File: config.mk
export PLATFORM = asap7
export DESIGN_NAME = convertidor_bin_bcd
export DESIGN_NICKNAME = d
export VERILOG_FILES = /design/src/rtl/convertidor_bin_bcd_pkg.sv /design/src/rtl/convertidor_bin_bcd_ajuste_digito.sv /design/src/rtl/convertidor_bin_bcd.sv
export SDC_FILE = /design/constraint.sdc
export NUM_CORES = 1
export LEC_CHECK = 0
export BUFFER_PORTS_ARGS = -buffer_cell BUFx4_ASAP7_75t_R
export CAP_MARGIN = 5
export CORE_AREA = 1 1 10.4 10.6
export CORNER = TC
export DETAILED_ROUTE_END_ITERATION = 6
export DIE_AREA = 0 0 11.4 11.6
export PLACE_DENSITY_LB_ADDON = 0.3
export SYNTH_ARGS = -nofsm -noshare
export SYNTH_HDL_FRONTEND = slang
export SYNTH_SLANG_ARGS = --single-unit
File: constraint.sdc
# times in ps, capacitances in fF
create_clock -name clk -period 280 [get_ports clk]
set_clock_uncertainty 20 [all_clocks]
set_input_delay 14 -clock clk [delete_from_list [all_inputs] [get_ports clk]]
set_output_delay 14 -clock clk [all_outputs]
set_load 10 [all_outputs]
File: src/rtl/convertidor_bin_bcd_pkg.sv
// Shared definitions for the binary-to-BCD converter: FSM encoding,
// digit width and the double-dabble adjust constants.
package convertidor_bin_bcd_pkg;

  typedef enum logic [1:0] {
    S_IDLE  = 2'd0,
    S_SHIFT = 2'd1,
    S_DONE  = 2'd2
  } state_t;

  localparam int BCD_W      = 4;
  localparam int ADJ_THRESH = 5;
  localparam int ADJ_ADD    = 3;

endpackage

File: src/rtl/convertidor_bin_bcd_ajuste_digito.sv
// Double-dabble digit adjust: a BCD digit of 5 or more gets +3 so that the
// following left shift carries correctly into the next decimal digit.
module ajuste_digito
  import convertidor_bin_bcd_pkg::*;
(
  input  logic [BCD_W-1:0] digit_in,
  output logic [BCD_W-1:0] digit_out
);

  always_comb begin
    // NOTE: default assignment first, so no path leaves digit_out unassigned (no latch).
    digit_out = digit_in;
    if (digit_in >= BCD_W'(ADJ_THRESH))
      digit_out = digit_in + BCD_W'(ADJ_ADD);
  end

endmodule

File: src/rtl/convertidor_bin_bcd.sv
// Sequential binary-to-BCD converter (shift-and-add-3), one bit per cycle,
// with start/done handshake and optional two's-complement input.
module convertidor_bin_bcd
  import convertidor_bin_bcd_pkg::*;
#(
  parameter int WIDTH  = 8,
  parameter int DIGITS = 3,
  parameter int SIGNED = 0
) (
  input  logic                      clk,
  input  logic                      rst,
  input  logic                      start,
  input  logic [WIDTH-1:0]          bin_in,
  output logic                      busy,
  output logic                      done,
  output logic [BCD_W*DIGITS-1:0]   bcd_out,
  output logic                      neg,
  output logic                      ovf
);

  localparam int CNT_W   = $clog2(WIDTH + 1);
  localparam int BCD_TOT = BCD_W * DIGITS;

  state_t               state;
  logic [BCD_TOT-1:0]   scratch;
  logic [BCD_TOT-1:0]   scratch_adj;
  logic [BCD_TOT-1:0]   scratch_next;
  logic [WIDTH-1:0]     mag;
  logic [WIDTH-1:0]     mag_load;
  logic [CNT_W-1:0]     cnt;
  logic                 ovf_s;
  logic                 neg_s;
  logic                 ovf_next;

  for (genvar g = 0; g < DIGITS; g++) begin : g_adj
    ajuste_digito u_adj (
      .digit_in  (scratch[g*BCD_W +: BCD_W]),
      .digit_out (scratch_adj[g*BCD_W +: BCD_W])
    );
  end

  // The bit leaving the top digit means the value needs more than DIGITS digits.
  assign scratch_next = {scratch_adj[BCD_TOT-2:0], mag[WIDTH-1]};
  assign ovf_next     = ovf_s | scratch_adj[BCD_TOT-1];
  assign mag_load     = (SIGNED != 0 && bin_in[WIDTH-1]) ? -bin_in : bin_in;

  always_ff @(posedge clk) begin
    // NOTE: non-blocking assignments for all state, so every register samples pre-edge values.
    if (rst) begin
      state   <= S_IDLE;
      scratch <= '0;
      mag     <= '0;
      cnt     <= '0;
      ovf_s   <= 1'b0;
      neg_s   <= 1'b0;
      busy    <= 1'b0;
      done    <= 1'b0;
      bcd_out <= '0;
      neg     <= 1'b0;
      ovf     <= 1'b0;
    end else begin
      done <= 1'b0;
      case (state)
        S_IDLE, S_DONE: begin
          if (start) begin
            state   <= S_SHIFT;
            busy    <= 1'b1;
            mag     <= mag_load;
            neg_s   <= (SIGNED != 0) && bin_in[WIDTH-1];
            scratch <= '0;
            ovf_s   <= 1'b0;
            cnt     <= CNT_W'(WIDTH);
          end else begin
            state <= S_IDLE;
          end
        end
        S_SHIFT: begin
          scratch <= scratch_next;
          mag     <= mag << 1;
          ovf_s   <= ovf_next;
          cnt     <= cnt - CNT_W'(1);
          if (cnt == CNT_W'(1)) begin
            state   <= S_DONE;
            busy    <= 1'b0;
            done    <= 1'b1;
            bcd_out <= scratch_next;
            ovf     <= ovf_next;
            neg     <= neg_s;
          end
        end
        default: state <= S_IDLE;
      endcase
    end
  end

endmodule

# Yosys cells after proc, flatten, opt, wreduce, memory -nomap -nowiden
# Index checks and enable logic that the tools add are counted.
word_totals:
  in_bits: 11
  regBits: 42
  output_inout_bits: 16
  wordCells: 48
classes:
  n_eq_ne: 5
  n_addsub: 4
  bitwise: 2
  magnitude_cmp: 3
  reduce_logical: 7
  mux: 18
op_table:
  columns: ["operator", "count"]
  rows:
  - ["12-bit one-hot mux with 2 select lines", 1]
  - ["4-bit 2-to-1 mux", 4]
  - ["8-bit one-hot mux with 2 select lines", 1]
  - ["4-bit by 2-bit adder with 4-bit output, second input constant", 3]
  - ["4-bit by 3-bit greater-or-equal comparator with 1-bit output, second input constant", 3]
  - ["12-bit 2-to-1 mux", 1]
  - ["8-bit 2-to-1 mux", 1]
  - ["4-bit one-hot mux with 2 select lines", 1]
  - ["1-bit 2-to-1 mux", 5]
  - ["4-bit by 1-bit == test with 1-bit output, second input constant", 1]
  - ["2-bit != test, second input constant", 2]
  - ["1-bit one-hot mux with 2 select lines", 2]
  - ["2-bit one-hot mux with 2 select lines", 1]
  - ["2-bit AND reduction", 2]
  - ["2-bit OR reduction", 2]
  - ["4-bit by 1-bit subtractor with 4-bit output, second input constant", 1]
  - ["3-bit AND reduction", 1]
  - ["2-bit by 1-bit == test with 1-bit output, second input constant", 1]
  - ["2-bit == test, second input constant", 1]
  - ["2-bit zero test", 1]
  - ["2-bit 2-to-1 mux", 1]
  - ["2-bit nonzero test", 1]
  - ["1-bit NOT", 1]
  - ["1-bit bitwise OR", 1]

# Logic depth before layout (Yosys ltp)
# Gate-level depths: netlist (run 1).
depth:
  depth_word: 4
  ltp_mapped: 6
  mapped_depth_nobuf: 4

# Hierarchy
# A second synthesis (run 1) with hierarchy kept.
hier_totals:
  cells_unflattened: 251
  hier_area_um2: 30.195
by_module_without_submodules:
  columns: ["mod", "cells_each", "instances", "area_each_um2", "seq_area_each_um2"]
  rows:
  - ["convertidor_bin_bcd", 212, 1, 26.346, 12.247]
  - ["ajuste_digito", 13, 3, 1.283, 0.000]

# Least setup slack after synthesis (run 1)
# Ideal clock, no wire load.
synth_timing:
  path_type: "reg2reg"
  from: "reg state[0]"
  to: "reg scratch[0]"
  period_less_slack_ps: 242.5
  required_time_ps: 242.8
  path_buffers: 2
  stages_incl_launch_ff: 7
  path_slack_ps: 37.5
  setup_ps: 17.2
  t_arrival_ps: 205.3
  cell_sequence: "DFFHQNx1 AND2x2 AO21x1 BUFx3 BUFx6f OAI22x1 AND2x2"
synth_via:
  elab_chain_len: 4
  elab_cells_between_ends: 8
  cone_classes: "3 x eq/ne; 1 x mux; 4 x reduce/logical"
synth_rtl:
  columns: ["element", "line", "rtl"]
  rows:
  - ["start: declaration", "convertidor_bin_bcd.sv:24", "state_t state;"]
  - ["start signal: assignment", "convertidor_bin_bcd.sv:50", "state <= S_IDLE;"]
  - ["start signal: assignment", "convertidor_bin_bcd.sv:66", "state <= S_SHIFT;"]
  - ["start signal: assignment", "convertidor_bin_bcd.sv:74", "state <= S_IDLE;"]
  - ["2-bit == test or 2-bit zero test (tied branches)", "convertidor_bin_bcd.sv:63", "case (state)"]
  - ["2-bit OR reduction", "convertidor_bin_bcd.sv:63", null]
  - ["2-bit != test (no source line) or 2-bit nonzero test (tied branches)", null, null]
  - ["2-bit AND reduction (no source line)", null, null]
  - ["end signal: assignment", "convertidor_bin_bcd.sv:78", "scratch <= scratch_next;"]
  - ["end: declaration", "convertidor_bin_bcd.sv:25", "logic [BCD_TOT-1:0] scratch;"]
# Parallel ways exist; a longest one is shown, timed or not.
# A chain may end at the register's enable or synchronous reset.

# Final worst setup path (run 1)
layout_timing:
  from: "reg cnt[1]"
  to: "reg bcd_out[8]"
layout_via:
  elab_chain_len: 2
layout_rtl:
  columns: ["element", "line", "rtl"]
  rows:
  - ["start: declaration", "convertidor_bin_bcd.sv:30", "logic [CNT_W-1:0] cnt;"]
  - ["start signal: assignment", "convertidor_bin_bcd.sv:72", "cnt <= CNT_W'(WIDTH);"]
  - ["start signal: assignment", "convertidor_bin_bcd.sv:81", "cnt <= cnt - CNT_W'(1);"]
  - ["4-bit by 1-bit == test with 1-bit output", "convertidor_bin_bcd.sv:82", "if (cnt == CNT_W'(1)) begin"]
  - ["2-bit AND reduction (no source line)", null, null]
  - ["end signal: assignment", "convertidor_bin_bcd.sv:86", "bcd_out <= scratch_next;"]
  - ["end: declaration", "convertidor_bin_bcd.sv:16", "output logic [BCD_W*DIGITS-1:0] bcd_out,"]
# Every way passes these cells.

==> impl_metrics.toml, run 1 <==
[clocking]
postCtsSetupBuffers = 0
cts-root-buf = "BUFx2"
cts_tree = "built"
cts_buffer_depth = 2
clk_pin_slew_ps = 42
post_cts_resized = 0
clkSinkCount = 42
insertion_delay_ps = 55
cts_buffers = 5
cts_htree_levels = 2

[worst_setup_path]
cpMostUsedCell = "AND2x4"
max_stage_delay_ps = 72
critPathLaunchType = "register"
critPathArrivalTime_ps = 280
r2r_end = "bcd_out[8]"
required_ps = 304
path_buf_inv = 0
crit_type = "reg -> reg"
crit_family = "simple AND/OR/NAND/NOR gates"
path_max_fanout = 16
reg2reg_from = "cnt[1]"
reg2reg_depth = 4
critPathSlowestCell = "DFFHQNx1"
critPathCaptureType = "register"
r2r_slack_ps = 24
path_cells = "AND2x4, AND5x2, AND2x4, AO22x1"

[power]
leakage_nw = 35.1
p_comb_share_pct = 15.1
p_switching_mw = 0.102
ir_worst_vdd_uv = 3100
p_sw_share_pct = 25.2
p_total_mw = 0.406
powerDensity_nw_per_um2 = 11000
seq_power_share_pct = 47.0
power.internal_mw = 0.303
p_clk_share_pct = 37.9

[placed_design]
io_buffers = 25
globalplace.congestion = 0.515
post-place-ws_ps = 27.3
place_inst = 320
hpwl_microns = 345

[floorplanning]
core_sq_um = 88.3
chipHeight_microns = 11.6
fp-row-count = 35
dieArea_sq_um = 132
io_pins = 27
initial_core_util_pct = 33.9
fp.dieW_microns = 11.4

[flow_run]
cap_violations = 0

[finish]
area_growth_pct = 23.7
fin_nets = 289
layout-drive-gt1-share_pct = 39.4
finalNonFillerCells = 349
antennaDiodeCount = 0

[synth]
synth_compound_area_share_pct = 26.9
synthSimpleGateAreaFrac_pct = 21.3
syn-instance-count = 230
ys_warn_count = 1
synth_fa_ha_area_share_pct = 0
synth-xor-area-share_pct = 1.61
yosysUniqueCellTypes = 27
syn_area_sq_um = 29.9
synth_comb_area_leader = "compound AO/OA/AOI/OAI gates"
syn_area_per_cell_sq_um = 0.130
syn_nets = 241
synth_seq_area_share_pct = 40.9
ys_seq_elements = 42

[timing]
tightest_slew_ps = 83.5
fmax_mhz = 3910
setup_violations = 0
setup_tns_ps = 0
finalCriticalPeriod_ps = 256
rsz0062_at_grt = "false"
slew-limit-headroom_pct = 73.9
fin_crit_sh_pct = 91.4
layout_setup_ws_ps = 24.1
report.final.slew_viol_count = 0
finalHoldViolCount = 0

[routing]
first_iter_violations = 38
wl_m4_microns = 29
final_antenna_net_count = 0
dr_wl_m3_microns = 225
drc_errors = 0
wl_m2_microns = 226
vias = 2008
drt_wl_total_microns = 496
vias_per_cell = 5.75
wl_per_cell_microns = 1.42
drt_pass1_iterations = 2

[grt]
grt_pass1_wl_microns = 851
grt-ovfl-total = 0
grt_max_degree = 22
grt_pass1_vias = 1976
gr-usage-all-layers_pct = 4.78

[hold_path]
holdCritPathClass = "in -> reg"
hold_path_end = "scratch[3]"
min_path_cells = 4
hold_path_startpoint = "rst"

[status]
outcome = "completed"
==> cell usage after synthesis (all sizes together) <==
| cell | number | area share, % |
|---|---|---|
| AO221 | 2 | 1.1 |
| AOI21 | 8 | 3.1 |
| NAND2 | 17 | 5.0 |
| AND3 | 9 | 3.0 |
| AND5 | 1 | 0.97 |
| OA21 | 9 | 3.1 |
| NAND3 | 1 | 0.54 |
| AO32 | 9 | 3.5 |
| OR2 | 7 | 2.0 |
| BUF | 14 | 4.0 |
| AO22 | 2 | 0.88 |
| XNOR2 | 3 | 1.6 |
| AOI211 | 8 | 4.7 |
| OA211 | 8 | 3.1 |
| AO21 | 17 | 5.0 |
| TIELO | 1 | 0.15 |
| OAI22 | 5 | 2.4 |
| INV | 35 | 5.2 |
| DFFHQN | 42 | 41 |
| OR3 | 4 | 1.2 |
| NOR2 | 13 | 3.8 |
| AND2 | 15 | 4.8 |
==> layout by cell type (no fill, tap or decap), drive strengths merged <==
master	Yosys	final
NAND3	1	1
AO21	17	17
AND3	9	9
NOR2	13	13
OAI22	5	5
AO22	2	2
OA211	8	8
TIELO	1	1
AO32	9	9
OA21	9	9
XNOR2	3	3
OR2	7	7
AND2	15	15
AOI21	8	8
OR3	4	4
BUF	14	62
NAND2	17	17
DFFHQN	42	42
AND5	1	1
AOI211	8	8
AO221	2	2
INV	35	36
==> sequential cells by signal, summed over array words and instances, names as in the netlist <==
register and count:
bcd_out 12, ovf 1, done 1, state 2
mag 8, scratch 12, cnt 4, ovf_s 1
busy 1
==> logic make-up (layout without fill, tap and decap cells) <==
group	after synthesis	in the layout
AO/OA/AOI/OAI	68	68
AND/OR/NAND/NOR	67	67
buffers and inverters	49	98
flip-flops	42	42
XOR/XNOR	3	3
other	1	1
==> through the flow <==
step | hold slack [ps] | instance area (sq um) | utilization (%)
2_1_floorplan | 11.6 | 29.9 | -
3_3_place_gp | 38.5 | 34.2 | 38.7
3_5_place_dp | 38.3 | 34.2 | 38.7
4_1_cts | 4.58 | 37.0 | 41.9
5_1_grt | 3.95 | 37.0 | 41.9
6_report | 6.20 | 37.0 | 41.9
==> final cells by class <==
type                    count  area, sq um
tie cells                   1       0.0437
repair buffers             55         4.93
inverters                  35         1.55
well taps                  70         2.04
fillers                   450         51.3
flip-flops and latches     42         12.2
multi-input cells         138         14.9
clock inverters             1       0.0729
clock buffers               7         1.24
==> metal layers <==
metal  share of wire (%)  vias to the layer above  GRT usage (%)
M1                     -                      864              -
M5                   2.8                        0           1.43
M2                    46                     1058           11.1
M4                   5.8                       17           1.66
M6                     0                        0              0
M3                    45                       69           9.12
M7                     0                        -              0
==> tightest hold or removal path, delay by kind of cell <==
kind	cells	cell delay (ps)
buffers and inverters	3	71
AOI/OAI and AO/OA	1	14
==> power groups by stage <==
stage / sequential [mW] / combinational [mW] / clock [mW]
after floorplan: 0.199 / 0.0466 / 0
after global placement: 0.199 / 0.0569 / 0
after detailed placement: 0.199 / 0.0571 / 0
after CTS: 0.191 / 0.0617 / 0.156
after global routing: 0.191 / 0.0640 / 0.161
final: 0.191 / 0.0611 / 0.154
==> how the worst max path moves through the flow <==
stage	from	to	slack, ps	depth (start not counted)
finish	cnt[1]	bcd_out[8]	24	4
global route	cnt[1]	bcd_out[8]	17	4
CTS	cnt[1]	bcd_out[8]	25	4
detailed placement	cnt[1]	bcd_out[8]	27	4
global placement	cnt[1]	bcd_out[4]	30	4
floorplan	state[0]	scratch[0]	37	6
==> what timing repair did <==
action	CTS	global route
hold buffers	21	0
setup endpoints to repair	0	0
endpoints found under the hold margin	31	0
Power figures use the tool's default switching activity.
==> run 2, diff against run 1 <==
CORE_AREA = 1.2 1.2 10.6 10.8   (was 1 1 10.4 10.6)
DIE_AREA = 0 0 11.8 12   (was 0 0 11.4 11.6)
SYNTH_HIERARCHICAL = 1   (was not set)
SYNTH_MINIMUM_KEEP_SIZE = 0   (was not set)
==> impl_metrics.toml, run 2 <==
[timing]
slew-limit-headroom_pct = 70.3
layout_setup_ws_ps = 20.4
setup_tns_ps = 0
finalHoldViolCount = 0
finalCriticalPeriod_ps = 260
report.final.slew_viol_count = 0
rsz0062_at_grt = "false"
fin_crit_sh_pct = 92.7
fmax_mhz = 3850
tightest_slew_ps = 95.2
setup_violations = 0

[placed_design]
globalplace.congestion = 0.535
post-place-ws_ps = 25.1
hpwl_microns = 338
io_buffers = 25

[synth]
syn_area_sq_um = 30.2
syn_nets = 262
synth.largest_area_cell = "DFFHQNx1"
ys_warn_count = 35
ys_top_cells_by_area = "DFFHQNx1, INVx1, OA211x2"
synthFlopType = "DFFHQNx1"
ys_seq_elements = 42
synth_seq_area_share_pct = 40.6
ys_top_cells_by_count = "INVx1, DFFHQNx1, NOR2x1, OA211x2, NAND2x1"
async_flop_share_pct = 0
syn_area_per_cell_sq_um = 0.120
synth_most_common_cell = "INVx1"
yosysTopAreaCellShare_pct = 40.6
yosysUniqueCellTypes = 24
syn-instance-count = 251

[worst_setup_path]
critPathLaunchType = "register"
critPathCaptureType = "register"
required_ps = 302
path_max_fanout = 19
critPathArrivalTime_ps = 282
crit_type = "reg -> reg"

[power]
p_comb_share_pct = 18.3
p_clk_share_pct = 28.3
p_switching_mw = 0.0985
seq_power_share_pct = 53.4
p_sw_share_pct = 27.6
power.internal_mw = 0.258
ir_worst_vdd_uv = 2490
leakage_nw = 36.0
powerDensity_nw_per_um2 = 9640

[finish]
antennaDiodeCount = 0
fin_nets = 313
largestRegisters = "bcd_out (12), scratch (12), mag (8)"
area_growth_pct = 22.6
layout_common_cells = "INVx1, DFFHQNx1, BUFx2"
final_common_cell = "INVx1"
layout-drive-gt1-share_pct = 40.9

[routing]
vias = 2109
drc_errors = 0
drt_pass1_iterations = 3
final_antenna_net_count = 0
first_iter_violations = 52
vias_per_cell = 5.65
wl_per_cell_microns = 1.37
drt_wl_total_microns = 511

[clocking]
insertion_delay_ps = 56
cts_buffer_depth = 2
cts_buffers = 5
clk_pin_slew_ps = 37
post_cts_resized = 0
postCtsSetupBuffers = 0
cts-root-buf = "BUFx2"
cts_htree_levels = 2
clkSinkCount = 42
cts_tree = "built"

[flow_run]
cap_violations = 0

[grt]
grt_pass1_vias = 2036
grt_pass1_wl_microns = 858
grt-ovfl-total = 0
gr-usage-all-layers_pct = 4.61
grt_max_degree = 39

[floorplanning]
initial_core_util_pct = 34.2
dieArea_sq_um = 142
io_pins = 27
fp-row-count = 35
core_sq_um = 88.3
fp.dieW_microns = 11.8
chipHeight_microns = 12

[status]
outcome = "completed"

[hold_path]
holdCritPathClass = "in -> reg"
-- run 2: cell types whose count changed after synthesis, sizes merged, moves of 3 or more --
cell	change
AOI211	-7
OA211	+12
AND3	-7
OAI21	+3
XNOR2	-3
NOR2	+7
AOI21	-4
XOR2	+3
OA21	+4
OAI22	+7
INV	+24
OR2	-7
AO21	-7
-- run 2: power by group through the flow --
stage          registers (mW)  logic, mW  clock network, mW
6_report                0.191     0.0653              0.101
5_1_grt                 0.191     0.0684              0.108
4_1_cts                 0.191     0.0657              0.103
3_5_place_dp            0.199     0.0601                  0
3_3_place_gp            0.199     0.0599                  0
2_1_floorplan           0.199     0.0459                  0
-- run 2: metrics by stage --
step / util [%] / cells / total power [mW] / area [sq um] / hold slack [ps]
global route: 41.9 / 373 / 0.368 / 37.0 / 5.05
global placement: 39.2 / 342 / 0.259 / 34.6 / 19.4
detailed placement: 39.2 / 342 / 0.259 / 34.6 / 20.2
floorplan: - / 251 / 0.245 / 30.2 / -11.3
finish: 41.9 / 373 / 0.357 / 37.0 / 6.95
CTS: 41.9 / 373 / 0.359 / 37.0 / 7.45
-- run 2: worst paths after layout --
| path | start | end | slack, ps | depth (start not counted) |
|---|---|---|---|---|
| worst max-delay path | cnt[2] | bcd_out[7] | 20 | 5 |
| worst min-delay path | start | ovf_s | 7 | 5 |
| worst max register to register | cnt[2] | bcd_out[7] | 20 | 5 |
| worst min register to register | ovf | ovf | 46 | 2 |
-- run 2: what timing repair did --
item / CTS / global route
hold buffers: 23 / 0
endpoints found under the setup margin: 0 / 0
endpoints found under the hold margin: 12 / 0
-- run 2: cell type report --
| cell class | instances | area (sq um) |
|---|---|---|
| clock buffers | 8 | 0.758 |
| fillers | 454 | 51.2 |
| inverters | 59 | 2.62 |
| multi-input cells | 135 | 14.1 |
| flip-flops and latches | 42 | 12.2 |
| well taps | 70 | 2.04 |
| tie cells | 1 | 0.0437 |
| repair buffers | 58 | 5.22 |
-- run 2: logic make-up (layout without fill, tap and decap cells) --
kind of cell | after synthesis | after routing | synth area share (%)
simple gates | 62 | 62 | 18.2
other cells | 1 | 1 | 0.145
compound gates | 70 | 70 | 26.9
buf+inv | 73 | 125 | 12.6
xor+xnor | 3 | 3 | 1.59
flops | 42 | 42 | 40.6
-- run 2: routing by layer --
| layer | global-route usage, % | wire length, microns |
|---|---|---|
| M3 | 9.10 | 245 |
| M2 | 10.0 | 221 |
| M6 | 0 | 0 |
| M5 | 2.27 | 24 |
| M4 | 1.14 | 20 |
| M7 | 0 | 0 |
-- run 2: critical path, cell delays in order, from the launching register on --
cell	delay (ps)
DFFHQNx1	68
NAND2x1	17
OR5x1	53
BUFx3	38
NAND2x1	18
OA211x2	28
==> run 3, diff against run 2 <==
SYNTH_HIERARCHICAL = not set   (was 1)
SYNTH_MINIMUM_KEEP_SIZE = not set   (was 0)
==> impl_metrics.toml, run 3 (synthesis gave the netlist of run 1 again) <==
[status]
outcome = "completed"

[power]
ir_worst_vdd_uv = 2240
p_comb_share_pct = 18.2
leakage_nw = 33.7
p_switching_mw = 0.0965
seq_power_share_pct = 56.8
p_sw_share_pct = 28.7
power.internal_mw = 0.240
powerDensity_nw_per_um2 = 9270
p_clk_share_pct = 25.0

[timing]
slew-limit-headroom_pct = 72.6
fin_crit_sh_pct = 91.5
rsz0062_at_grt = "false"
tightest_slew_ps = 87.7
finalCriticalPeriod_ps = 256
setup_violations = 0
report.final.slew_viol_count = 0
finalHoldViolCount = 0
fmax_mhz = 3900
layout_setup_ws_ps = 23.8
setup_tns_ps = 0

[worst_setup_path]
critPathLaunchType = "register"
critPathCaptureType = "register"
critPathSlowestCell = "DFFHQNx1"
crit_type = "reg -> reg"
path_cells = "AND2x2, AO21x1, BUFx3, NOR2x1, OA21x2, BUFx2"
required_ps = 305
max_stage_delay_ps = 73
critPathArrivalTime_ps = 281
path_max_fanout = 19
r2r_slack_ps = 24

[clocking]
clk_pin_slew_ps = 39
cts_buffer_depth = 2
cts-root-buf = "BUFx2"
insertion_delay_ps = 55
cts_tree = "built"
post_cts_resized = 0
cts_buffers = 5
clkSinkCount = 42
postCtsSetupBuffers = 0
cts_htree_levels = 2

[grt]
grt_max_degree = 22
grt-ovfl-total = 0
grt_pass1_vias = 1907
grt_pass1_wl_microns = 837
gr-usage-all-layers_pct = 4.44

[floorplanning]
dieArea_sq_um = 142
chipHeight_microns = 12
fp-row-count = 35
initial_core_util_pct = 33.9
core_sq_um = 88.3
io_pins = 27
fp.dieW_microns = 11.8

[placed_design]
globalplace.congestion = 0.518
dpl_cell_area_sq_um = 34.0
post-place-ws_ps = 28.5
io_buffers = 25
hpwl_microns = 349

[routing]
vias_per_cell = 5.79
drt_wl_total_microns = 502
wl_per_cell_microns = 1.43
drc_errors = 0
first_iter_violations = 61
drt_pass1_iterations = 3
vias = 2026
final_antenna_net_count = 0

[finish]
final_common_cell = "DFFHQNx1"
nFillCells = 457
layout-drive-gt1-share_pct = 39.6
area_growth_pct = 21.2
layout_common_cells = "DFFHQNx1, INVx1, BUFx2"
largestRegisters = "bcd_out (12), scratch (12), mag (8)"
fin_area_sq_um = 36.3
antennaDiodeCount = 0
fin_nets = 290

[flow_run]
cap_violations = 0

[hold_path]
holdCritPathClass = "in -> reg"
[run 3: final timing paths]
| check | startpoint | endpoint | depth (start not counted) |
|---|---|---|---|
| setup reg to reg | state[0] | mag[4] | 6 |
| setup / recovery | state[0] | mag[4] | 6 |
| hold / removal | start | scratch[8] | 5 |
| hold reg to reg | bcd_out[5] | bcd_out[5] | 1 |
[run 3: timing repair]
action	in CTS	in global routing
endpoints found under the setup margin	0	0
hold buffers	23	0
endpoints found under the hold margin	25	0
[run 3: critical path, delay by kind of cell, from the launching register on]
| kind | cells | cell delay, ps |
|---|---|---|
| DFF | 1 | 73 |
| buffers and inverters | 2 | 57 |
| and+or+nand+nor | 2 | 50 |
| AOI/OAI and AO/OA | 2 | 45 |
[run 3: power groups by stage]
stage / sequential, mW / clock (mW) / combinational [mW]
after floorplan: 0.199 / 0 / 0.0466
after global placement: 0.199 / 0 / 0.0559
after detailed placement: 0.199 / 0 / 0.0559
after CTS: 0.191 / 0.0861 / 0.0617
after global routing: 0.191 / 0.0907 / 0.0643
final: 0.191 / 0.0842 / 0.0612
[run 3: cell type report]
cell class / count / area, sq um / share of cell area (%)
multi-input cells: 138 / 14.9 / 41.0
flip-flops and latches: 42 / 12.2 / 33.8
repair buffers: 56 / 4.93 / 13.6
well taps: 70 / 2.04 / 5.63
inverters: 35 / 1.55 / 4.26
clock buffers: 7 / 0.510 / 1.41
clock inverters: 1 / 0.0729 / 0.201
tie cells: 1 / 0.0437 / 0.121
[run 3: per-stage QoR]
stage | utilization (%) | cells | power [mW] | hold slack [ps]
floorplan | - | 230 | 0.245 | 11.6
global placement | 38.5 | 319 | 0.255 | 38.2
detailed placement | 38.5 | 319 | 0.255 | 38.0
CTS | 41.1 | 350 | 0.339 | 4.99
global route | 41.1 | 350 | 0.346 | 4.78
finish | 41.1 | 350 | 0.336 | 7.68
[run 3: layer usage]
layer | wire length, microns | global-route usage [%] | part of all wire [%]
M3 | 231 | 8.43 | 46
M5 | 12 | 1.25 | 2.4
M4 | 31 | 1.62 | 6.2
M7 | 0 | 0 | 0
M6 | 0 | 0 | 0
M2 | 226 | 10.4 | 45
